Note: the PDK is modified. The flow below ran on ASAP7 with modified .lib files, in which the cells' delays, pin capacitances and power were randomly rescaled. The results are therefore not those of the original ASAP7. The other PDK files (.lef, .gds, wire RC) are unchanged.

### src/rtl/pipe_pkg.sv
// Shared types and per-boundary widths for the pipeline-stage registers.
package pipe_pkg;

  // Occupancy of a stage: nothing held, main entry only, or main plus skid entry.
  typedef enum logic [1:0] {
    EMPTY = 2'd0,
    ONE   = 2'd1,
    FULL  = 2'd2
  } skid_state_e;

  // Per-boundary widths; each stage instance picks the pair for its boundary.
  localparam int unsigned IF_ID_CTRL_W  = 1;   // {valid_instr}
  localparam int unsigned IF_ID_DATA_W  = 64;  // pc 32 + instr 32
  localparam int unsigned ID_EX_CTRL_W  = 9;   // alu_op, alu_src, branch, mem_*, reg_*
  localparam int unsigned ID_EX_DATA_W  = 133; // pc 32 + rs 32 + rt 32 + imm 32 + reg_dest 5
  localparam int unsigned EX_MEM_CTRL_W = 5;   // branch, mem_read, mem_write, mem_to_reg, reg_write
  localparam int unsigned EX_MEM_DATA_W = 102; // alu 32 + store 32 + target 32 + zero 1 + reg_dest 5
  localparam int unsigned MEM_WB_CTRL_W = 2;   // {mem_to_reg, reg_write}
  localparam int unsigned MEM_WB_DATA_W = 69;  // read_data 32 + address 32 + reg_dest 5

endpackage

### src/rtl/pipe_stage_skid_if.sv
// Valid/ready handshake bundle carrying one control field and one payload.
interface pipe_stage_skid_if #(
  parameter int unsigned CTRL_W = 2,
  parameter int unsigned DATA_W = 69
);

  logic              valid;
  logic              ready;
  logic [CTRL_W-1:0] ctrl;
  logic [DATA_W-1:0] data;

  // Producer side drives the entry, consumer side drives ready.
  modport master (output valid, output ctrl, output data, input ready);
  modport slave  (input valid, input ctrl, input data, output ready);

endinterface

### src/rtl/sat_counter.sv
// Saturating event counter: counts up on inc, sticks at all-ones, cleared only by reset.
module sat_counter #(
  parameter int unsigned STAT_W = 16
) (
  input  logic              clk,
  input  logic              rst,
  input  logic              inc,
  output logic [STAT_W-1:0] count
);

  localparam logic [STAT_W-1:0] One = STAT_W'(1);

  logic [STAT_W-1:0] count_q, count_d;

  // Next count: step by one unless already at the ceiling.
  always_comb begin
    count_d = count_q;
    if (inc && (count_q != '1)) begin
      count_d = count_q + One;
    end
  end

  // Counter register.
  always_ff @(posedge clk or negedge rst) begin
    if (!rst) begin
      count_q <= '0;
    end else begin
      count_q <= count_d;
    end
  end

  assign count = count_q;

endmodule

### src/rtl/pipe_stage_skid.sv
// Pipeline-stage register with a two-entry skid buffer, registered in_ready,
// synchronous flush, bubble-masked control and a saturating stall counter.
module pipe_stage_skid
  import pipe_pkg::*;
#(
  parameter int unsigned CTRL_W = MEM_WB_CTRL_W,
  parameter int unsigned DATA_W = MEM_WB_DATA_W,
  parameter int unsigned STAT_W = 16
) (
  input  logic              clk,
  input  logic              rst,
  input  logic              flush,
  pipe_stage_skid_if.slave  in_if,
  pipe_stage_skid_if.master out_if,
  output logic [STAT_W-1:0] stall_cnt
);

  skid_state_e       state_q, state_d;
  logic [CTRL_W-1:0] main_ctrl_q, main_ctrl_d;
  logic [DATA_W-1:0] main_data_q, main_data_d;
  logic [CTRL_W-1:0] skid_ctrl_q, skid_ctrl_d;
  logic [DATA_W-1:0] skid_data_q, skid_data_d;

  logic in_ready;
  logic out_valid;
  logic push;
  logic pop;

  // Both flags decode straight from the state flop, so ready has no path from out_ready.
  assign in_ready  = (state_q != FULL);
  assign out_valid = (state_q != EMPTY);
  assign push      = in_if.valid & in_ready;
  assign pop       = out_valid & out_if.ready;

  // State and entry registers; reset drops anything held.
  always_ff @(posedge clk or negedge rst) begin
    if (!rst) begin
      state_q     <= EMPTY;
      main_ctrl_q <= '0;
      main_data_q <= '0;
      skid_ctrl_q <= '0;
      skid_data_q <= '0;
    end else begin
      state_q     <= state_d;
      main_ctrl_q <= main_ctrl_d;
      main_data_q <= main_data_d;
      skid_ctrl_q <= skid_ctrl_d;
      skid_data_q <= skid_data_d;
    end
  end

  // Next state and entry moves; skid only ever refills main, keeping FIFO order.
  always_comb begin
    state_d     = state_q;
    main_ctrl_d = main_ctrl_q;
    main_data_d = main_data_q;
    skid_ctrl_d = skid_ctrl_q;
    skid_data_d = skid_data_q;

    if (flush) begin
      // Flush beats a same-cycle push; payload is left in place as the idle value.
      state_d     = EMPTY;
      main_ctrl_d = '0;
      skid_ctrl_d = '0;
    end else begin
      case (state_q)
        EMPTY: begin
          if (push) begin
            main_ctrl_d = in_if.ctrl;
            main_data_d = in_if.data;
            state_d     = ONE;
          end
        end
        ONE: begin
          if (push && pop) begin
            main_ctrl_d = in_if.ctrl;
            main_data_d = in_if.data;
          end else if (push) begin
            skid_ctrl_d = in_if.ctrl;
            skid_data_d = in_if.data;
            state_d     = FULL;
          end else if (pop) begin
            state_d = EMPTY;
          end
        end
        FULL: begin
          if (pop) begin
            main_ctrl_d = skid_ctrl_q;
            main_data_d = skid_data_q;
            state_d     = ONE;
          end
        end
        default: begin
          state_d = EMPTY;
        end
      endcase
    end
  end

  // Outputs; control is zeroed on bubbles so an idle slot never writes anything.
  always_comb begin
    in_if.ready  = in_ready;
    out_if.valid = out_valid;
    out_if.ctrl  = out_valid ? main_ctrl_q : '0;
    out_if.data  = main_data_q;
  end

  sat_counter #(
    .STAT_W(STAT_W)
  ) u_stall_cnt (
    .clk  (clk),
    .rst  (rst),
    .inc  (out_valid & ~out_if.ready),
    .count(stall_cnt)
  );

endmodule
### src/flat_wrapper.sv
// flat-port wrapper written by rule: the top's interface ports become plain ports
module pipe_stage_skid_flat import pipe_pkg::*;
#(
  parameter int unsigned CTRL_W = MEM_WB_CTRL_W,
  parameter int unsigned DATA_W = MEM_WB_DATA_W,
  parameter int unsigned STAT_W = 16
)
  (clk, rst, flush, stall_cnt, in_if_valid, in_if_ctrl, in_if_data, in_if_ready, out_if_valid, out_if_ctrl, out_if_data, out_if_ready);
  pipe_stage_skid_if #(.CTRL_W(CTRL_W), .DATA_W(DATA_W)) in_if_i ();
  pipe_stage_skid_if #(.CTRL_W(CTRL_W), .DATA_W(DATA_W)) out_if_i ();
  input  logic clk;
  input  logic rst;
  input  logic flush;
  output logic [STAT_W-1:0] stall_cnt;
  input wire logic [$bits(in_if_i.valid)-1:0] in_if_valid;
  input wire logic [$bits(in_if_i.ctrl)-1:0] in_if_ctrl;
  input wire logic [$bits(in_if_i.data)-1:0] in_if_data;
  output wire logic [$bits(in_if_i.ready)-1:0] in_if_ready;
  output wire logic [$bits(out_if_i.valid)-1:0] out_if_valid;
  output wire logic [$bits(out_if_i.ctrl)-1:0] out_if_ctrl;
  output wire logic [$bits(out_if_i.data)-1:0] out_if_data;
  input wire logic [$bits(out_if_i.ready)-1:0] out_if_ready;
  assign in_if_i.valid = in_if_valid;
  assign in_if_i.ctrl = in_if_ctrl;
  assign in_if_i.data = in_if_data;
  assign in_if_ready = in_if_i.ready;
  assign out_if_valid = out_if_i.valid;
  assign out_if_ctrl = out_if_i.ctrl;
  assign out_if_data = out_if_i.data;
  assign out_if_i.ready = out_if_ready;
  pipe_stage_skid #(.CTRL_W(CTRL_W), .DATA_W(DATA_W), .STAT_W(STAT_W)) u_core (.clk(clk), .rst(rst), .flush(flush), .in_if(in_if_i), .out_if(out_if_i), .stall_cnt(stall_cnt));
endmodule
### config.mk
export PLATFORM = asap7
export DESIGN_NAME = pipe_stage_skid_flat
export DESIGN_NICKNAME = d
export VERILOG_FILES = /design/src/rtl/pipe_pkg.sv /design/src/rtl/pipe_stage_skid_if.sv /design/src/rtl/sat_counter.sv /design/src/rtl/pipe_stage_skid.sv /design/src/flat_wrapper.sv
export SDC_FILE = /design/constraint.sdc
export NUM_CORES = 1
export LEC_CHECK = 0
export BC_NLDM_LIB_FILES = /design/modified/asap7sc7p5t_AO_RVT_FF_nldm_211120.lib /design/modified/asap7sc7p5t_INVBUF_RVT_FF_nldm_220122.lib /design/modified/asap7sc7p5t_OA_RVT_FF_nldm_211120.lib /design/modified/asap7sc7p5t_SIMPLE_RVT_FF_nldm_211120.lib /design/modified/asap7sc7p5t_SEQ_RVT_FF_nldm_220123.lib
export CAP_MARGIN = 20
export CORE_ASPECT_RATIO = 0.5
export CORE_MARGIN = 1
export CORE_UTILIZATION = 35
export CORNER = BC
export DETAILED_ROUTE_END_ITERATION = 6
export DONT_BUFFER_PORTS = 1
export PLACE_DENSITY_LB_ADDON = 0.25
export RECOVER_POWER = 50
export SLEW_MARGIN = 20
export SYNTH_ARGS = -nofsm -noshare
export SYNTH_HDL_FRONTEND = slang
export SYNTH_SLANG_ARGS = --single-unit
### constraint.sdc
# times in ps, capacitances in fF
create_clock -name clk -period 390 [get_ports clk]
set_input_delay 78 -clock clk [delete_from_list [all_inputs] [get_ports clk]]
set_output_delay 78 -clock clk [all_outputs]
set_load 1 [all_outputs]
### asap7_excerpts/config.mk
# From asap7/config.mk (excerpt)
# A value set with ?= is a default, which the design's own settings replace.
export DONT_USE_CELLS          = *x1p*_ASAP7* *xp*_ASAP7*
export DONT_USE_CELLS          += SDF* ICG*
export MIN_ROUTING_LAYER       ?= M2
export MIN_CLK_ROUTING_LAYER   ?= M4
export MAX_ROUTING_LAYER       ?= M7
### asap7_excerpts/tech.lef
# From asap7/lef/asap7_tech_1x_201209.lef (excerpt)
LAYER M2
  TYPE ROUTING ;
  DIRECTION HORIZONTAL ;
  WIDTH 0.018 ;
  PITCH 0.045 0.036 ;
END M2
LAYER M3
  TYPE ROUTING ;
  DIRECTION VERTICAL ;
  PITCH 0.036 ;
  WIDTH 0.018 ;
END M3
LAYER M4
  TYPE ROUTING ;
  DIRECTION HORIZONTAL ;
  PITCH 0.048 ;
  WIDTH 0.024 ;
END M4
LAYER M5
  TYPE ROUTING ;
  DIRECTION VERTICAL ;
  PITCH 0.048 ;
  WIDTH 0.024 ;
END M5
LAYER M6
  TYPE ROUTING ;
  DIRECTION HORIZONTAL ;
  PITCH 0.064 ;
  WIDTH 0.032 ;
END M6
LAYER M7
  TYPE ROUTING ;
  DIRECTION VERTICAL ;
  PITCH 0.064 ;
  WIDTH 0.032 ;
  TYPE ROUTING ;
  DIRECTION VERTICAL ;
END M7
# From asap7/lef/asap7sc7p5t_28_R_1x_220121a.lef (excerpt)
SITE asap7sc7p5t
  CLASS CORE ;
  SIZE 0.054 BY 0.270 ;
END asap7sc7p5t
### asap7_excerpts/setRC.tcl
# From asap7/setRC.tcl (excerpt)
# Resistance in kohm and capacitance in fF, per um of wire. Final timing uses extracted values instead.
set_layer_rc -layer M2 -resistance 4.62311E-02 -capacitance 1.84542E-01
set_layer_rc -layer M3 -resistance 3.63251E-02 -capacitance 1.53955E-01
set_layer_rc -layer M4 -resistance 2.03083E-02 -capacitance 1.89434E-01
set_layer_rc -layer M5 -resistance 1.93005E-02 -capacitance 1.71593E-01
set_layer_rc -layer M6 -resistance 1.18619E-02 -capacitance 1.76146E-01
set_layer_rc -layer M7 -resistance 1.25311E-02 -capacitance 1.47030E-01
set_wire_rc -signal -resistance 3.23151E-02 -capacitance 1.73323E-01
set_wire_rc -clock -resistance 5.13971E-02 -capacitance 1.44549E-01
### asap7_excerpts/modified/cells.lib
/* modified .lib (not the original values) */
/* Excerpt of the modified library that the flow read. It holds, for a selection of cell families,
   the type with the most instances after synthesis of the first run. It also covers part of the
   worst setup path after layout of the first run. Delay tables are given for some arcs of that
   path, cut to the rows and columns near its slews and loads. Where several tables fit an arc's
   edges, the slowest sets its delay; tables that set no delay on this path are left out. Further
   tables are examples, with their first few index points only. Units and nominal conditions, the
   same in each file, are given once. Everything else is left out. */
/* /design/modified/asap7sc7p5t_AO_RVT_FF_nldm_211120.lib (modified) */
library (asap7sc7p5t_AO_RVT_FF_nldm_211120) {
  delay_model : table_lookup;
  capacitive_load_unit (1,ff);
  leakage_power_unit : "1pW";
  time_unit : "1ps";
  voltage_unit : "1V";
  nom_voltage : 0.77;
  lu_table_template (delay_template_7x7_x1) {
    variable_1 : input_net_transition;
    variable_2 : total_output_net_capacitance;
  }
  cell (AO21x1_ASAP7_75t_R) {
    area : 0.08748;
    leakage_power () {
      value : 82.0151;
    }
    pin (Y) {
      direction : output;
      function : "(A1 * A2) + (B)";
      max_capacitance : 46.08;
      timing () {
        related_pin : "A1";
        timing_sense : positive_unate;
        timing_type : combinational;
        cell_rise (delay_template_7x7_x1) {
          index_1 ("5, 10, 20");
          index_2 ("0.72, 1.44, 2.88");
          values ( \
            "14.7666, 17.4907, 22.37", \
            "15.818, 18.5466, 23.4194", \
            "17.5589, 20.3374, 25.262" \
          );
        }
      }
    }
    pin (A1) {
      direction : input;
      capacitance : 0.694409;
    }
    pin (A2) {
      direction : input;
      capacitance : 0.710274;
    }
    pin (B) {
      direction : input;
      capacitance : 0.710599;
    }
  }
}
/* /design/modified/asap7sc7p5t_INVBUF_RVT_FF_nldm_220122.lib (modified) */
library (asap7sc7p5t_INVBUF_RVT_FF_nldm_211120) {
  lu_table_template (delay_template_7x7_x1) {
    variable_1 : input_net_transition;
    variable_2 : total_output_net_capacitance;
  }
  power_lut_template (power_template_7x7_x1) {
    variable_1 : input_transition_time;
    variable_2 : total_output_net_capacitance;
  }
  cell (BUFx2_ASAP7_75t_R) {
    area : 0.0729;
    leakage_power () {
      value : 98.2858;
    }
    pin (Y) {
      direction : output;
      function : "A";
      max_capacitance : 92.16;
    }
    pin (A) {
      direction : input;
      capacitance : 0.519338;
    }
  }
  cell (BUFx6f_ASAP7_75t_R) {
    area : 0.1458;
    pin (Y) {
      direction : output;
      function : "A";
      max_capacitance : 184.32;
      timing () {
        related_pin : "A";
        timing_sense : positive_unate;
        timing_type : combinational;
        cell_fall (delay_template_7x7_x1) {
          index_1 ("20, 40");
          index_2 ("46.08, 92.16, 184.32");
          values ( \
            "41.5462, 63.241, 106.523", \
            "47.2202, 68.9116, 112.118" \
          );
        }
      }
    }
    pin (A) {
      direction : input;
      capacitance : 1.19984;
    }
  }
  cell (INVx1_ASAP7_75t_R) {
    area : 0.04374;
    leakage_power () {
      value : 21.2005;
    }
    pin (Y) {
      direction : output;
      function : "!A";
      max_capacitance : 46.08;
      timing () {
        related_pin : "A";
        timing_sense : negative_unate;
        timing_type : combinational;
        cell_rise (delay_template_7x7_x1) {
          index_1 ("5, 10, 20");
          index_2 ("0.72, 1.44, 2.88");
          values ( \
            "9.72983, 13.4295, 20.674", \
            "12.4987, 16.5799, 23.7917", \
            "16.4172, 21.8382, 30.3804" \
          );
        }
      }
      internal_power () {
        related_pin : "A";
        rise_power (power_template_7x7_x1) {
          index_1 ("5, 10, 20");
          index_2 ("0.72, 1.44, 2.88");
          values ( \
            "0.115524, 0.118979, 0.121814", \
            "0.11123, 0.11331, 0.115414", \
            "0.11273, 0.113543, 0.11422" \
          );
        }
      }
    }
    pin (A) {
      direction : input;
      capacitance : 0.895668;
    }
  }
}
/* /design/modified/asap7sc7p5t_OA_RVT_FF_nldm_211120.lib (modified) */
library (asap7sc7p5t_OA_RVT_FF_nldm_211120) {
  lu_table_template (delay_template_7x7_x1) {
    variable_1 : input_net_transition;
    variable_2 : total_output_net_capacitance;
  }
  power_lut_template (power_template_7x7_x1) {
    variable_1 : input_transition_time;
    variable_2 : total_output_net_capacitance;
  }
  cell (OA21x2_ASAP7_75t_R) {
    area : 0.10206;
    leakage_power () {
      value : 107.738;
    }
    pin (Y) {
      direction : output;
      function : "(A1 * B) + (A2 * B)";
      max_capacitance : 92.16;
      timing () {
        related_pin : "B";
        timing_sense : positive_unate;
        timing_type : combinational;
        when : "(A1 * !A2)";
        cell_rise (delay_template_7x7_x1) {
          index_1 ("40, 80");
          index_2 ("1.44, 2.88");
          values ( \
            "23.45, 26.2711", \
            "27.7734, 30.6513" \
          );
        }
      }
      internal_power () {
        related_pin : "B";
        when : "(!A1 * A2)";
        rise_power (power_template_7x7_x1) {
          index_1 ("5, 10, 20");
          index_2 ("1.44, 2.88, 5.76");
          values ( \
            "0.172458, 0.180439, 0.189333", \
            "0.167772, 0.175223, 0.184589", \
            "0.163994, 0.169326, 0.172611" \
          );
        }
      }
    }
    pin (A1) {
      direction : input;
      capacitance : 0.550338;
    }
    pin (A2) {
      direction : input;
      capacitance : 0.577156;
    }
    pin (B) {
      direction : input;
      capacitance : 0.566326;
    }
  }
}
/* /design/modified/asap7sc7p5t_SIMPLE_RVT_FF_nldm_211120.lib (modified) */
library (asap7sc7p5t_SIMPLE_RVT_FF_nldm_250407) {
  lu_table_template (delay_template_7x7) {
    variable_1 : input_net_transition;
    variable_2 : total_output_net_capacitance;
  }
  cell (AND3x1_ASAP7_75t_R) {
    area : 0.08748;
    cell_leakage_power : 72.865;
    leakage_power () {
      value : 72.865;
    }
    pin (Y) {
      direction : output;
      function : "(A * B * C)";
      max_capacitance : 46.08;
      timing () {
        related_pin : "A";
        timing_sense : positive_unate;
        timing_type : combinational;
        cell_rise (delay_template_7x7) {
          index_1 ("5, 10, 20");
          index_2 ("0.72, 1.44");
          values ( \
            "28.2205, 32.8071", \
            "30.4704, 35.0314", \
            "34.93, 39.515" \
          );
        }
      }
    }
    pin (A) {
      direction : input;
      capacitance : 0.895051;
    }
    pin (B) {
      direction : input;
      capacitance : 0.839052;
    }
    pin (C) {
      direction : input;
      capacitance : 0.884221;
    }
  }
  cell (NAND2x1_ASAP7_75t_R) {
    area : 0.08748;
    cell_leakage_power : 56.2276;
    leakage_power () {
      value : 56.2276;
    }
    pin (Y) {
      direction : output;
      function : "(!A) + (!B)";
      max_capacitance : 46.08;
      timing () {
        related_pin : "B";
        timing_sense : negative_unate;
        timing_type : combinational;
        cell_rise (delay_template_7x7) {
          index_1 ("160, 320");
          index_2 ("0.72, 1.44");
          values ( \
            "43.9496, 54.4909", \
            "64.8579, 78.8094" \
          );
        }
      }
    }
    pin (A) {
      direction : input;
      capacitance : 1.38109;
    }
    pin (B) {
      direction : input;
      capacitance : 1.3831;
    }
  }
  cell (NOR2x1_ASAP7_75t_R) {
    area : 0.08748;
    cell_leakage_power : 29.3587;
    leakage_power () {
      value : 29.3587;
    }
    pin (Y) {
      direction : output;
      function : "(!A * !B)";
      max_capacitance : 46.08;
      timing () {
        related_pin : "A";
        timing_sense : negative_unate;
        timing_type : combinational;
        cell_rise (delay_template_7x7) {
          index_1 ("5, 10, 20");
          index_2 ("0.72, 1.44, 2.88");
          values ( \
            "8.78647, 11.2328, 16.0174", \
            "10.3647, 12.8891, 17.6977", \
            "12.398, 15.4077, 20.7508" \
          );
        }
      }
    }
    pin (A) {
      direction : input;
      capacitance : 1.27464;
    }
    pin (B) {
      direction : input;
      capacitance : 1.2919;
    }
  }
  cell (OR4x1_ASAP7_75t_R) {
    area : 0.10206;
    cell_leakage_power : 38.9254;
    leakage_power () {
      value : 38.9254;
    }
    pin (Y) {
      direction : output;
      function : "(A) + (B) + (C) + (D)";
      max_capacitance : 46.08;
    }
    pin (A) {
      direction : input;
      capacitance : 0.768608;
    }
    pin (B) {
      direction : input;
      capacitance : 0.717965;
    }
    pin (C) {
      direction : input;
      capacitance : 0.716431;
    }
    pin (D) {
      direction : input;
      capacitance : 0.737618;
    }
  }
  cell (OR4x2_ASAP7_75t_R) {
    area : 0.11664;
    pin (Y) {
      direction : output;
      function : "(A) + (B) + (C) + (D)";
      max_capacitance : 92.16;
      timing () {
        related_pin : "D";
        timing_sense : positive_unate;
        timing_type : combinational;
        cell_fall (delay_template_7x7) {
          index_1 ("40, 80");
          index_2 ("1.44, 2.88");
          values ( \
            "53.3083, 58.0893", \
            "58.9081, 63.8429" \
          );
        }
      }
    }
    pin (A) {
      direction : input;
      capacitance : 0.768635;
    }
    pin (B) {
      direction : input;
      capacitance : 0.718345;
    }
    pin (C) {
      direction : input;
      capacitance : 0.715669;
    }
    pin (D) {
      direction : input;
      capacitance : 0.736767;
    }
  }
  cell (TIEHIx1_ASAP7_75t_R) {
    area : 0.04374;
    cell_leakage_power : 0.657283;
    leakage_power () {
      value : 0.657283;
    }
    pin (H) {
      direction : output;
      function : "1";
    }
  }
  cell (XNOR2x2_ASAP7_75t_R) {
    area : 0.16038;
    cell_leakage_power : 114.23;
    leakage_power () {
      value : 114.23;
    }
    pin (Y) {
      direction : output;
      function : "(A * B) + (!A * !B)";
      max_capacitance : 92.16;
      timing () {
        related_pin : "A";
        timing_sense : non_unate;
        timing_type : combinational;
        cell_rise (delay_template_7x7) {
          index_1 ("5, 10, 20");
          index_2 ("1.44, 2.88");
          values ( \
            "20.1132, 22.3126", \
            "21.234, 23.4386", \
            "23.1955, 25.3973" \
          );
        }
      }
    }
    pin (A) {
      direction : input;
      capacitance : 1.40691;
    }
    pin (B) {
      direction : input;
      capacitance : 1.31864;
    }
  }
}
/* /design/modified/asap7sc7p5t_SEQ_RVT_FF_nldm_220123.lib (modified) */
library (asap7sc7p5t_SEQ_RVT_FF_nldm_220123) {
  lu_table_template (delay_template_7x7) {
    variable_1 : input_net_transition;
    variable_2 : total_output_net_capacitance;
  }
  power_lut_template (passive_power_template_7x1) {
    variable_1 : input_transition_time;
  }
  cell (DFFASRHQNx1_ASAP7_75t_R) {
    area : 0.37908;
    leakage_power () {
      value : 205.925;
    }
    pin (QN) {
      direction : output;
      function : "IQN";
      max_capacitance : 46.08;
      timing () {
        related_pin : "CLK";
        timing_sense : non_unate;
        timing_type : rising_edge;
        cell_rise (delay_template_7x7) {
          index_1 ("10, 20, 40");
          index_2 ("5.76, 11.52");
          values ( \
            "78.7879, 101.393", \
            "82.5015, 105.098", \
            "87.8823, 110.47" \
          );
        }
      }
    }
    pin (CLK) {
      direction : input;
      capacitance : 0.639003;
      internal_power () {
        when : "(!D * !RESETN * !SETN * !QN)";
        rise_power (passive_power_template_7x1) {
          index_1 ("5, 10");
          values ( \
            "0.26091, 0.257135" \
          );
        }
      }
    }
    pin (D) {
      direction : input;
      capacitance : 0.791755;
    }
    pin (RESETN) {
      direction : input;
      capacitance : 1.01969;
    }
    pin (SETN) {
      direction : input;
      capacitance : 1.47886;
    }
    ff (IQN,IQNN) {
      clear : "!SETN";
      clocked_on : "CLK";
      next_state : "!D";
      preset : "!RESETN";
    }
  }
}
The following results are with the modified .lib, not the original.
### The excerpt's cells in the synthesized netlist of the first run

Instances and area:

| cell type | number | total area (sq um) |
|---|---|---|
| INVx1 | 162 | 7.086 |
| DFFASRHQNx1 | 160 | 60.653 |
| OA21x2 | 138 | 14.084 |
| AO21x1 | 76 | 6.648 |
| NAND2x1 | 76 | 6.648 |
| AND3x1 | 72 | 6.299 |
| BUFx2 | 56 | 4.082 |
| NOR2x1 | 9 | 0.787 |
| XNOR2x2 | 7 | 1.123 |
| OR4x1 | 7 | 0.714 |
| OR4x2 | 4 | 0.467 |
| BUFx6f | 1 | 0.146 |
| TIEHIx1 | 1 | 0.044 |
| types not in the excerpt (20) | 117 | 13.399 |
| total | 886 | 122.180 |

### Cell delays on the worst setup path of the routed design of the first run

Loads are pin plus wire capacitance. Wire resistance can move a delay away from a plain table lookup.

| start of the path | value |
|---|---|
| path kind | register to register |
| launch clock arrival | 68.1 ps |

Arcs:

| cell type | timing arc | transitions | input wire delay (ps) | input slew (ps) | load (fF) | cell delay (ps) | arrival at the output (ps) |
|---|---|---|---|---|---|---|---|
| DFFASRHQNx1 | CLK -> QN | rise -> rise | 0.0 | 12.9 | 8.38 | 89.8 | 157.9 |
| NAND2x1 | A -> Y | rise -> fall | 0.5 | 83.1 | 2.65 | 30.4 | 188.8 |
| OR4x2 | D -> Y | fall -> fall | 0.1 | 41.6 | 2.54 | 57.1 | 246.1 |
| BUFx6f | A -> Y | fall -> fall | 0.2 | 23.1 | 101.12 | 38.5 | 284.7 |
| NAND2x1 | B -> Y | fall -> rise | 87.5 | 282.6 | 0.80 | 61.5 | 433.7 |
| OA21x2 | B -> Y | rise -> rise | 0.1 | 67.3 | 1.08 | 25.7 | 459.5 |

| end of the path | value |
|---|---|
| data arrival time | 459.6 ps |
| required time | 439.8 ps |
| path slack | -19.8 ps |

The following results are with the modified .lib, not the original.
==> impl_summary.md, run 1 <==
Outcome
The flow ran to the end, but the final reports show violations. The checks that failed: setup timing.

Route
Dividing the detail-routed wire length by the instance count gives 2.44 um. The initial detailed-routing violation count is around 160. In the routed design, unresolved DRC markers number 0. The detail-routed via count per cell is 7.22. The total number of vias is 8,287. The remaining antenna violation count is 0. The number of iterations in the first detailed-routing pass is 4. The total detailed-routing wirelength is 2800 um.

Clocking
The maximum buffer depth of the clock tree is 2. The clock sink count is 160. For the worst-skew pair, the clock arrives at the later sink with an insertion delay of a little over 70 ps. Clock tree synthesis selected as its root buffer the cell BUFx8_ASAP7_75t_R.

The clock transition at the register clock pins on the worst setup and hold paths after CTS is 13 ps. The number of buffers created by CTS is 17. The CTS tree is done.

The H-tree depth reported by CTS is 4.

Synth
After synthesis, the mean cell area works out to 0.138 um^2. The share of the Yosys chip area taken by registers is 49.6%. After technology mapping, the gate count stands at 886. The cell area after synthesis is 122 um^2. The async set-reset flop share out of synthesis is 100%. The total number of yosys warnings is 1. The most frequently used flop master after synthesis is DFFASRHQNx1_ASAP7_75t_R. In this run, synthesis produced a sequential element count of 160.

The unique cell type count in the Yosys netlist is 33.

Timing
For the pin with the worst max-slew slack, the measured transition is between 200 and 300 ps. The count of endpoints failing hold in the final timing report is 0. The minimum period implied by the final worst setup slack is 410 ps.

The final-report max-slew violation count is 0. The number of setup violations in the final report is 14. Headroom to the max-slew limit came out at 8.67%. On the final layout, the worst clock skew is 5.54 ps.

Derived from the worst setup path, the maximum achievable clock frequency is around 2400 MHz. Of the available clock period, the critical path in the final layout requires 105%. Setup repair after global routing left no endpoint under its margin.

Across all setup checks in the final design, the least slack found is -19.8 ps.

Floorplan
The die outline area is 432 um^2. For this configuration, the core starts out at a cell density of 35.8%. The number of cell rows is 48. The count of pins on the block boundary is approximately 170. The core region is 342 um^2.

The die span in x is 28.4 um. Measured along the y axis, the die boundary spans 15.2 um.

Final layout
Fill cells in the final layout number 1,668. Summing all non-filler instances in the final layout gives an area of 136 um^2. In the layout the commonest cells are INVx1_ASAP7_75t_R, DFFASRHQNx1_ASAP7_75t_R, TIEHIx1_ASAP7_75t_R. The most common library cell in the layout ignoring fill and taps is INVx1_ASAP7_75t_R. The area growth from synthesis to layout is 11.5%.

The number of diodes added for antenna fixing is 0. The net total in the final layout is 1,091. The share of layout cells above drive strength 1 is between 20% and 30%.

Place
Routability-driven placement finished with a final weighted congestion of 0.564. OpenSTA, run right after detailed placement, puts the worst setup slack at 65.4 ps. The number of buffers inserted by port buffering is 0.

After detailed placement, the total cell area comes to 129 um^2. The half-perimeter wire length after placement is about 1800 um.

Global routing
The overall fraction of global-route tracks in use is under 10%. The maximum number of pins on one net before global-route repair is 133. The first-pass GRT wire length is roughly 4300 um. The total congestion overflow is 0. The number of global-route vias before repair came to between 7k and 8k.

Critical path
The kind of start point of the critical path is a flop. The biggest cell delay along the critical path is 90 ps. The critical path is of the flop to flop type. The signal on the critical path passes through NAND2x1 > OR4x2 > BUFx6f > NAND2x1 > OA21x2. Data arrives at the worst endpoint at 460 ps. In this run the worst path has a maximum fanout of 88.

The slowest library cell on the worst path is DFFASRHQNx1_ASAP7_75t_R. STA puts the critical path data required time at between 400 and 500 ps. The nature of the critical path endpoint is a flop. The most numerous cell on the critical path is NAND2x1_ASAP7_75t_R.

Power
The largest voltage drop on the vdd net is approximately 4.1 mV. Total power for the finished layout comes to 1820 uW. The logic gate share of total power is 23.3%.

The switching component of the power is around 700 uW. The total internal power is roughly 1100 uW. Summed over all cells, the static leakage comes to approximately 0.063 uW.

Sequential cells burn between 40 and 50% of the power. The clock network burns 36.2% of the power. The fraction of power spent switching nets is 38.5%.

The power density over the cells is about 13,000 nW/um^2.

Min path
The class of the worst hold path is primary input to flop.

Run
The max-capacitance violation count is 0.
-- path summary, 6_finish.rpt --
kind	slack, ps	cells after the start	start	endpoint
hold / removal	6	1	in_if_data[2]	u_core.skid_data_q[2]
min in group asynchronous	29	1	rst	u_core.out_if.data[12]
setup reg to reg	-20	5	u_core.state_q[1]	u_core.skid_data_q[0]
hold reg to reg	54	1	u_core.skid_ctrl_q[0]	u_core.skid_ctrl_q[0]
max in group asynchronous	37	4	rst	u_core.u_stall_cnt.count[0]
setup / recovery	-20	5	u_core.state_q[1]	u_core.skid_data_q[0]
-- critical path: cells and delay by family, from the launching register on --
family / cells / cell delay [ps]
DFF: 1 / 90
AOI/OAI and AO/OA: 1 / 26
and+or+nand+nor: 3 / 149
buffers and inverters: 1 / 38
-- routing by layer --
layer / vias to the layer above / global-route usage (%) / wire [um]
M5: 2 / 5.04 / 289
M1: 2947 / - / -
M7: - / 0 / 0
M4: 180 / 3.17 / 248
M6: 2 / 0 / 0
M2: 4683 / 16.4 / 981
M3: 473 / 14.8 / 1280
-- cell families after synthesis --
logic type	share of synthesized area, %
and+or+nand+nor	13.9
AOI/OAI and AO/OA	25.1
DFF	49.6
other	0.0358
buffers and inverters	10.1
xor gates and xnor gates	1.21
-- area by class of cell --
class | count | area [um^2] | area share, %
clock buffers | 19 | 5.77 | 4.24
clock inverters | 11 | 0.787 | 0.578
inverters | 162 | 7.13 | 5.23
multi-input cells | 494 | 49.2 | 36.1
flip-flops and latches | 160 | 60.7 | 44.5
well taps | 121 | 3.53 | 2.59
tie cells | 160 | 7.00 | 5.14
repair buffers | 20 | 2.14 | 1.57
-- power groups by stage --
| stage | Combinational (uW) | Sequential [uW] | Clock (uW) |
|---|---|---|---|
| after global placement | 406 | 743 | 0 |
| final | 425 | 736 | 659 |
| after global routing | 450 | 745 | 687 |
| after CTS | 427 | 736 | 666 |
| after detailed placement | 409 | 746 | 0 |
| after floorplan | 390 | 724 | 0 |
-- cell usage after synthesis (4+ instances only) --
cell type / instances / share of area (%)
AND2x2_ASAP7_75t_R: 5 / 0.36
NAND2x1_ASAP7_75t_R: 76 / 5.4
XNOR2x2_ASAP7_75t_R: 7 / 0.92
AND3x1_ASAP7_75t_R: 72 / 5.2
OR4x1_ASAP7_75t_R: 7 / 0.58
NOR2x1_ASAP7_75t_R: 9 / 0.64
OR4x2_ASAP7_75t_R: 4 / 0.38
OR3x1_ASAP7_75t_R: 4 / 0.29
BUFx2_ASAP7_75t_R: 56 / 3.3
INVx1_ASAP7_75t_R: 162 / 5.8
OA21x2_ASAP7_75t_R: 138 / 12
DFFASRHQNx1_ASAP7_75t_R: 160 / 50
AO21x1_ASAP7_75t_R: 76 / 5.4
BUFx3_ASAP7_75t_R: 11 / 0.79
AOI21x1_ASAP7_75t_R: 73 / 7.0
-- metrics by stage --
step / TNS (ps) / hold slack (ps) / instances / utilization, %
2_1_floorplan: 0 / 52.3 / 1045 / -
3_3_place_gp: 0 / 54.1 / 1111 / 37.8
3_5_place_dp: 0 / 54.0 / 1111 / 37.8
4_1_cts: 0 / 3.40 / 1144 / 39.9
5_1_grt: 0 / 1.27 / 1147 / 39.9
6_report: -179 / 5.80 / 1147 / 39.9
-- registers in the layout, indices dropped and copies added (netlist names) --
name / flops
u_core.out_if.data: 69
u_core.skid_data_q: 69
u_core.u_stall_cnt.count: 16
u_core.main_ctrl_q: 2
u_core.skid_ctrl_q: 2
u_core.state_q: 2
-- repair_timing --
action / 4_1_cts / 5_1_grt
endpoints found under the hold margin: 132 / 2
setup endpoints to repair: 1 / 0
hold buffers: 2 / 1
setup buffers: 1 / 0
(Power assumes the default switching activity.)
==> inputs of run 2 (changes only) <==
--- a/config.mk
+++ b/config.mk
@@ -11,10 +11,11 @@
 export CORE_MARGIN = 1
 export CORE_UTILIZATION = 35
 export CORNER = BC
+export CTS_CLUSTER_SIZE = 25
 export DETAILED_ROUTE_END_ITERATION = 6
 export DONT_BUFFER_PORTS = 1
 export PLACE_DENSITY_LB_ADDON = 0.25
-export RECOVER_POWER = 50
+export RECOVER_POWER = 25
 export SLEW_MARGIN = 20
 export SYNTH_ARGS = -nofsm -noshare
 export SYNTH_HDL_FRONTEND = slang
The following results are with the modified .lib, not the original.
==> impl_summary.md, run 2 (synthesized netlist as in run 1, its figures left out) <==
Timing
The clock skew came to 5.77 ps (was 5.54 ps). The number of setup violations in the final report is 16 (was 14). The final hold slack is 4.96 ps (was 5.80 ps). The worst max-slew margin expressed relative to the limit is 6.91% (was 8.67%). The final cycle utilization of the critical path is 105% (about the same). The top achievable clock speed is 2440 MHz (about the same). The count of endpoints failing hold in the final timing report is 0 (unchanged). Setup repair after global routing missed its margin: false (unchanged).

The slew at the pin closest to its max-slew limit came to 298 ps (was 292 ps). The final-report max-slew violation count came to 0 (unchanged). The minimum period implied by the final worst setup slack was 409 ps (was 410 ps).

The worst path setup slack after routing is -19.3 ps (was -19.8 ps).

Route
The detailed-route DRC error count is 0 (unchanged). The amount of wire on M4 after detailed routing is 246 um (was 248 um). The detail-routed via count per cell is 7.21 (was 7.22). The total number of vias came to 8,269 (was 8,287). The sum of M3 wire segment lengths after detailed routing is 1270 um (was 1280 um). The number of iterations in the first detailed-routing pass was 4 (unchanged). The initial detailed-routing violation count was 150 (was 159). The remaining antenna violation count is 0 (unchanged).

The total detailed-routing wirelength is 2800 um (about the same). The wire length per cell after detailed routing came to 2.44 um (about the same). The M2 wire length is 988 um (was 981 um).

Final layout
The final instance area is 136 um^2 (about the same). The share of layout cells above drive strength 1 is 21.2% (unchanged). Most used cells in the layout excluding fill and tap cells: INVx1_ASAP7_75t_R, DFFASRHQNx1_ASAP7_75t_R, TIEHIx1_ASAP7_75t_R (unchanged). The synthesis-to-layout area growth was 11.7% (was 11.5%). The layout filler cell count is 1,665 (was 1,668).

The post-layout utilization of the core is 40.0% (was 39.9%). The number of diodes added for antenna fixing came to 0 (unchanged). The net total in the final layout is 1,091 (unchanged). The non-filler instance count after layout came to 1,147 (unchanged). The most common library cell in the layout ignoring fill and taps was INVx1_ASAP7_75t_R (unchanged).

Critical path
The maximum fanout encountered on the critical timing path was 88 (unchanged). The required time of the critical path is 440 ps (about the same). The kind of start point of the critical path is a flop (unchanged). The category of the critical setup timing path is flop to flop (unchanged). The nature of the critical path endpoint is a flop (unchanged). The critical path arrival came to 459 ps (was 460 ps). The critical register-to-register path startpoint is u_core.state_q[1] (unchanged). The source of the critical timing path is u_core.state_q[1] (unchanged).

Power
The largest voltage drop on the vdd net is 4.13 mV (was 4.14 mV). The leakage power figure was 0.0638 uW (was 0.0635 uW). The power density over the cells is 13,300 nW/um^2 (was 13,400 nW/um^2). The overall power of the completed layout came to 1820 uW (about the same).

Global routing
The total congestion overflow came to 0 (unchanged). The first-pass GRT wire length is 4290 um (unchanged). The maximum number of pins on one net before global-route repair is 133 (unchanged). The overall fraction of global-route tracks in use is 7.94% (unchanged). The number of global-route vias before repair came to 7,759 (unchanged).

Clocking
The number of buffers created by CTS was 17 (unchanged). The H-tree depth reported by CTS is 4 (unchanged). The CTS tree is done (unchanged). The clock transition at the register clock pins on the worst setup and hold paths after CTS is 15 ps (was 13 ps). The clock sink count is 160 (unchanged). The source-to-sink clock delay at the later pin of the worst-skew pair was 71 ps (about the same).

The cell at the root of the clock tree is BUFx8_ASAP7_75t_R (unchanged). The maximum buffer depth of the clock tree is 2 (unchanged).

Place
The number of cells after detailed placement is 1,111 (unchanged). The routability-driven placement congestion ratio came to 0.564 (unchanged). The half-perimeter wire length after placement was 1770 um (unchanged). The number of buffers inserted by port buffering is 0 (unchanged).

The instance area after placement is 129 um^2 (unchanged).

Run
The max-capacitance violation count came to 0 (unchanged).

Min path
The class of the worst hold path is primary input to flop (unchanged). The worst hold path startpoint is in_if_data[58] (was in_if_data[2]).

Floorplan
The overall die height is 15.2 um (unchanged). The core box area was 342 um^2 (unchanged). The number of cell rows is 48 (unchanged). The die outline area came to 432 um^2 (unchanged). The die span in x is 28.4 um (unchanged).

The starting density of the core came to 35.8% (unchanged). The count of pins on the block boundary is 165 (unchanged).

Outcome
Status: finished with violations (unchanged). Failing checks: setup timing (unchanged).
run 2: final cells by class:
type	instances	area (um^2)	area share [%]
Clock buffer	19	5.77	4.23
Tap cell	121	3.53	2.59
Timing Repair Buffer	20	2.39	1.75
Tie cell	160	7.00	5.13
Inverter	162	7.13	5.22
Multi-Input combinational cell	494	49.2	36.1
Sequential cell	160	60.7	44.4
Clock inverter	11	0.787	0.577
run 2: layer usage:
metal	global-route usage, %	vias up
M5	5.04	2
M6	0	2
M1	-	2947
M7	0	-
M3	14.8	464
M2	16.4	4671
M4	3.17	183
run 2: where the power goes:
| group | switching [uW] | internal [uW] |
|---|---|---|
| Clock | 312 | 347 |
| Sequential | 134 | 601 |
| Combinational | 254 | 172 |
run 2: final timing paths:
| path | depth (start not counted) | endpoint | slack, ps |
|---|---|---|---|
| setup / recovery | 5 | u_core.skid_data_q[0] | -19 |
| hold / removal | 1 | u_core.skid_data_q[58] | 5 |
| setup reg to reg | 5 | u_core.skid_data_q[0] | -19 |
| hold reg to reg | 1 | u_core.skid_ctrl_q[0] | 54 |
| max in group asynchronous | 4 | u_core.u_stall_cnt.count[0] | 95 |
| min in group asynchronous | 1 | u_core.out_if.data[12] | 29 |
run 2: per-stage QoR:
stage	worst slack [ps]	setup TNS [ps]
after floorplan	112	0
after global placement	69.6	0
after detailed placement	65.4	0
after CTS	22.3	0
after global routing	3.61	0
final	-19.3	-218
run 2: repair_timing:
item | CTS | global route
setup buffers | 1 | 0
hold endpoints to repair | 132 | 2
endpoints found under the setup margin | 1 | 0
hold buffers | 2 | 1
run 2: worst max-delay path, stage by stage, from the launching register on:
cell                     delay (ps)
DFFASRHQNx1_ASAP7_75t_R          90
NAND2x1_ASAP7_75t_R              30
OR4x2_ASAP7_75t_R                57
BUFx6f_ASAP7_75t_R               37
NAND2x1_ASAP7_75t_R              62
OA21x2_ASAP7_75t_R               25
==> inputs of run 3 (changes only) <==
--- a/config.mk
+++ b/config.mk
@@ -9,7 +9,7 @@
 export CAP_MARGIN = 20
 export CORE_ASPECT_RATIO = 0.5
 export CORE_MARGIN = 1
-export CORE_UTILIZATION = 35
+export CORE_UTILIZATION = 30
 export CORNER = BC
 export CTS_CLUSTER_SIZE = 25
 export DETAILED_ROUTE_END_ITERATION = 6
The following results are with the modified .lib, not the original.
==> impl_summary.md, run 3 (synthesized netlist as in run 1, its figures left out) <==
Final layout
The synthesis-to-layout area growth is 12.4% (was 11.7%). The layout filler cell count came to 1,928 (was 1,665). The number of diodes added for antenna fixing came to 0 (unchanged). The share of layout cells above drive strength 1 is 21.2% (about the same). The register area is 60.7 um^2 (unchanged). The post-layout utilization of the core was 34.3% (was 40.0%).

Most used cells in the layout excluding fill and tap cells: INVx1_ASAP7_75t_R, DFFASRHQNx1_ASAP7_75t_R, TIEHIx1_ASAP7_75t_R (unchanged). The net total in the final layout came to 1,090 (was 1,091). The combined area of the multi-input logic cells came to 49.2 um^2 (unchanged).

The non-filler instance count after layout is 1,158 (was 1,147). The most common library cell in the layout ignoring fill and taps is INVx1_ASAP7_75t_R (unchanged).

Route
The total number of vias was 8,360 (was 8,269). The detailed-route DRC error count is 0 (unchanged). The remaining antenna violation count is 0 (unchanged). The total detailed-routing wirelength was 2910 um (was 2800 um). The initial detailed-routing violation count is 183 (was 150). The wire length per cell after detailed routing is 2.51 um (was 2.44 um). The detail-routed via count per cell is 7.22 (was 7.21).

The number of iterations in the first detailed-routing pass came to 3 (was 4).

Critical path
The dominant delay contributor by cell family on the critical path is simple AND/OR/NAND/NOR gates (unchanged). The biggest cell delay along the critical path is 87 ps (was 90 ps). The slowest library cell on the worst path was DFFASRHQNx1_ASAP7_75t_R (unchanged).

The maximum fanout encountered on the critical timing path is 72 (was 88). The buffering stage count on the worst path with inverters included is 2 (was 1). The kind of start point of the critical path is a flop (unchanged). The category of the critical setup timing path is flop to flop (unchanged). The nature of the critical path endpoint is a flop (unchanged).

The required time of the critical path came to 439 ps (was 440 ps). Chain of cells forming the critical path: BUFx6f > OR4x2 > BUFx24 > NAND2x1 > OA21x2 (was NAND2x1 > OR4x2 > BUFx6f > NAND2x1 > OA21x2). The critical path arrival is 403 ps (was 459 ps).

Place
The pre-CTS worst setup slack is 75.2 ps (was 65.4 ps). The half-perimeter wire length after placement is 1800 um (was 1770 um). The number of cells after detailed placement was 1,121 (was 1,111). The routability-driven placement congestion ratio is 0.535 (was 0.564).

The number of buffers inserted by port buffering is 0 (unchanged).

Floorplan
The core box area was 400 um^2 (was 342 um^2). The number of cell rows is 52 (was 48). The die span in x was 30.5 um (was 28.4 um). The starting density of the core was 30.5% (was 35.8%). The overall die height is 16.3 um (was 15.2 um). The count of pins on the block boundary was 165 (unchanged). The die outline area is 497 um^2 (was 432 um^2).

Timing
The top achievable clock speed is 2820 MHz (was 2440 MHz). The clock skew was 9.11 ps (was 5.77 ps). The final cycle utilization of the critical path came to 90.8% (was 105%). The final-report max-slew violation count came to 0 (unchanged). The minimum period implied by the final worst setup slack is 354 ps (was 409 ps). The post-route setup TNS is 0 ps (was -218 ps). The worst path setup slack after routing was 35.7 ps (was -19.3 ps).

The final hold slack is 5.03 ps (was 4.96 ps). The count of endpoints failing hold in the final timing report is 0 (unchanged). Setup repair after global routing missed its margin: false (unchanged).

The number of setup violations in the final report is 0 (was 16). The slew at the pin closest to its max-slew limit came to 303 ps (was 298 ps). The worst max-slew margin expressed relative to the limit is 5.19% (was 6.91%).

Clocking
The cell at the root of the clock tree is BUFx8_ASAP7_75t_R (unchanged). The number of buffers created by CTS came to 17 (unchanged). The CTS tree was done (unchanged). The clock transition at the register clock pins on the worst setup and hold paths after CTS is 17 ps (was 15 ps). The source-to-sink clock delay at the later pin of the worst-skew pair is 73 ps (was 71 ps). The maximum buffer depth of the clock tree came to 2 (unchanged). The H-tree depth reported by CTS is 4 (unchanged).

The clock sink count is 160 (unchanged).

Global routing
The total congestion overflow is 0 (unchanged). The first-pass GRT wire length came to 4340 um (was 4290 um). The maximum number of pins on one net before global-route repair is 113 (was 133). The number of global-route vias before repair is 7,601 (was 7,759). The overall fraction of global-route tracks in use is 7.06% (was 7.94%).

Run
The max-capacitance violation count is 0 (unchanged).

Power
The leakage power figure is 0.0652 uW (was 0.0638 uW). The power density over the cells is 13,500 nW/um^2 (was 13,300 nW/um^2). The largest voltage drop on the vdd net came to 4.42 mV (was 4.13 mV).

Min path
The class of the worst hold path was primary input to flop (unchanged).

Outcome
Status: finished clean (was finished with violations).
-- run 3: changes by cell type in the layout (fill, tap and decap cells not counted) --
cell and change:
BUFx5_ASAP7_75t_R +3, BUFx6f_ASAP7_75t_R -3, INVx3_ASAP7_75t_R -3, INVx4_ASAP7_75t_R +2, BUFx12_ASAP7_75t_R +1, BUFx2_ASAP7_75t_R -1
BUFx24_ASAP7_75t_R +1, BUFx3_ASAP7_75t_R +1, BUFx4_ASAP7_75t_R +1, INVx2_ASAP7_75t_R -1
-- run 3: power by group --
group          internal (uW)  switching (uW)
Clock                    378             316
Combinational            170             255
Sequential               602             135
Total                   1150             706
-- run 3: layer usage --
metal	global-route usage, %	vias up	routed length [um]
M1	-	2946	-
M2	14.7	4775	1040
M3	13.9	458	1390
M4	2.23	179	210
M5	3.96	2	266
M6	0	0	0
M7	0	-	0
-- run 3: path summary, 6_finish.rpt --
kind                                  startpoint                     end  slack, ps  cells past startpoint
setup / recovery               u_core.state_q[0]  u_core.skid_data_q[20]         36                      5
hold / removal                    in_if_data[16]  u_core.skid_data_q[16]          5                      1
setup reg to reg               u_core.state_q[0]  u_core.skid_data_q[20]         36                      5
hold reg to reg            u_core.skid_ctrl_q[0]   u_core.skid_ctrl_q[0]         55                      1
max in group asynchronous                    rst  u_core.out_if.data[35]        139                      4
min in group asynchronous                    rst   u_core.out_if.data[5]          9                      2
-- run 3: layout make-up --
class	count	share of cell area [%]
flip-flops and latches	160	44.2
multi-input cells	494	35.8
repair buffers	19	1.83
tie cells	160	5.09
clock buffers	23	4.63
well taps	131	2.78
inverters	162	5.18
clock inverters	9	0.509
-- run 3: what timing repair did --
item,in CTS,in global routing
endpoints found under the hold margin,112,1
hold buffers,2,1
setup buffers,0,0
-- run 3: metrics by stage --
step / power (uW) / area, um^2
4_1_cts: 1870 / 137
2_1_floorplan: 1110 / 129
6_report: 1860 / 137
3_5_place_dp: 1160 / 130
5_1_grt: 1920 / 137
3_3_place_gp: 1150 / 130
-- run 3: worst register-to-register path, stage delays in order (launching register included) --
cell and delay, ps:
DFFASRHQNx1_ASAP7_75t_R 87, BUFx6f_ASAP7_75t_R 40, OR4x2_ASAP7_75t_R 66, BUFx24_ASAP7_75t_R 36, NAND2x1_ASAP7_75t_R 83, OA21x2_ASAP7_75t_R 23
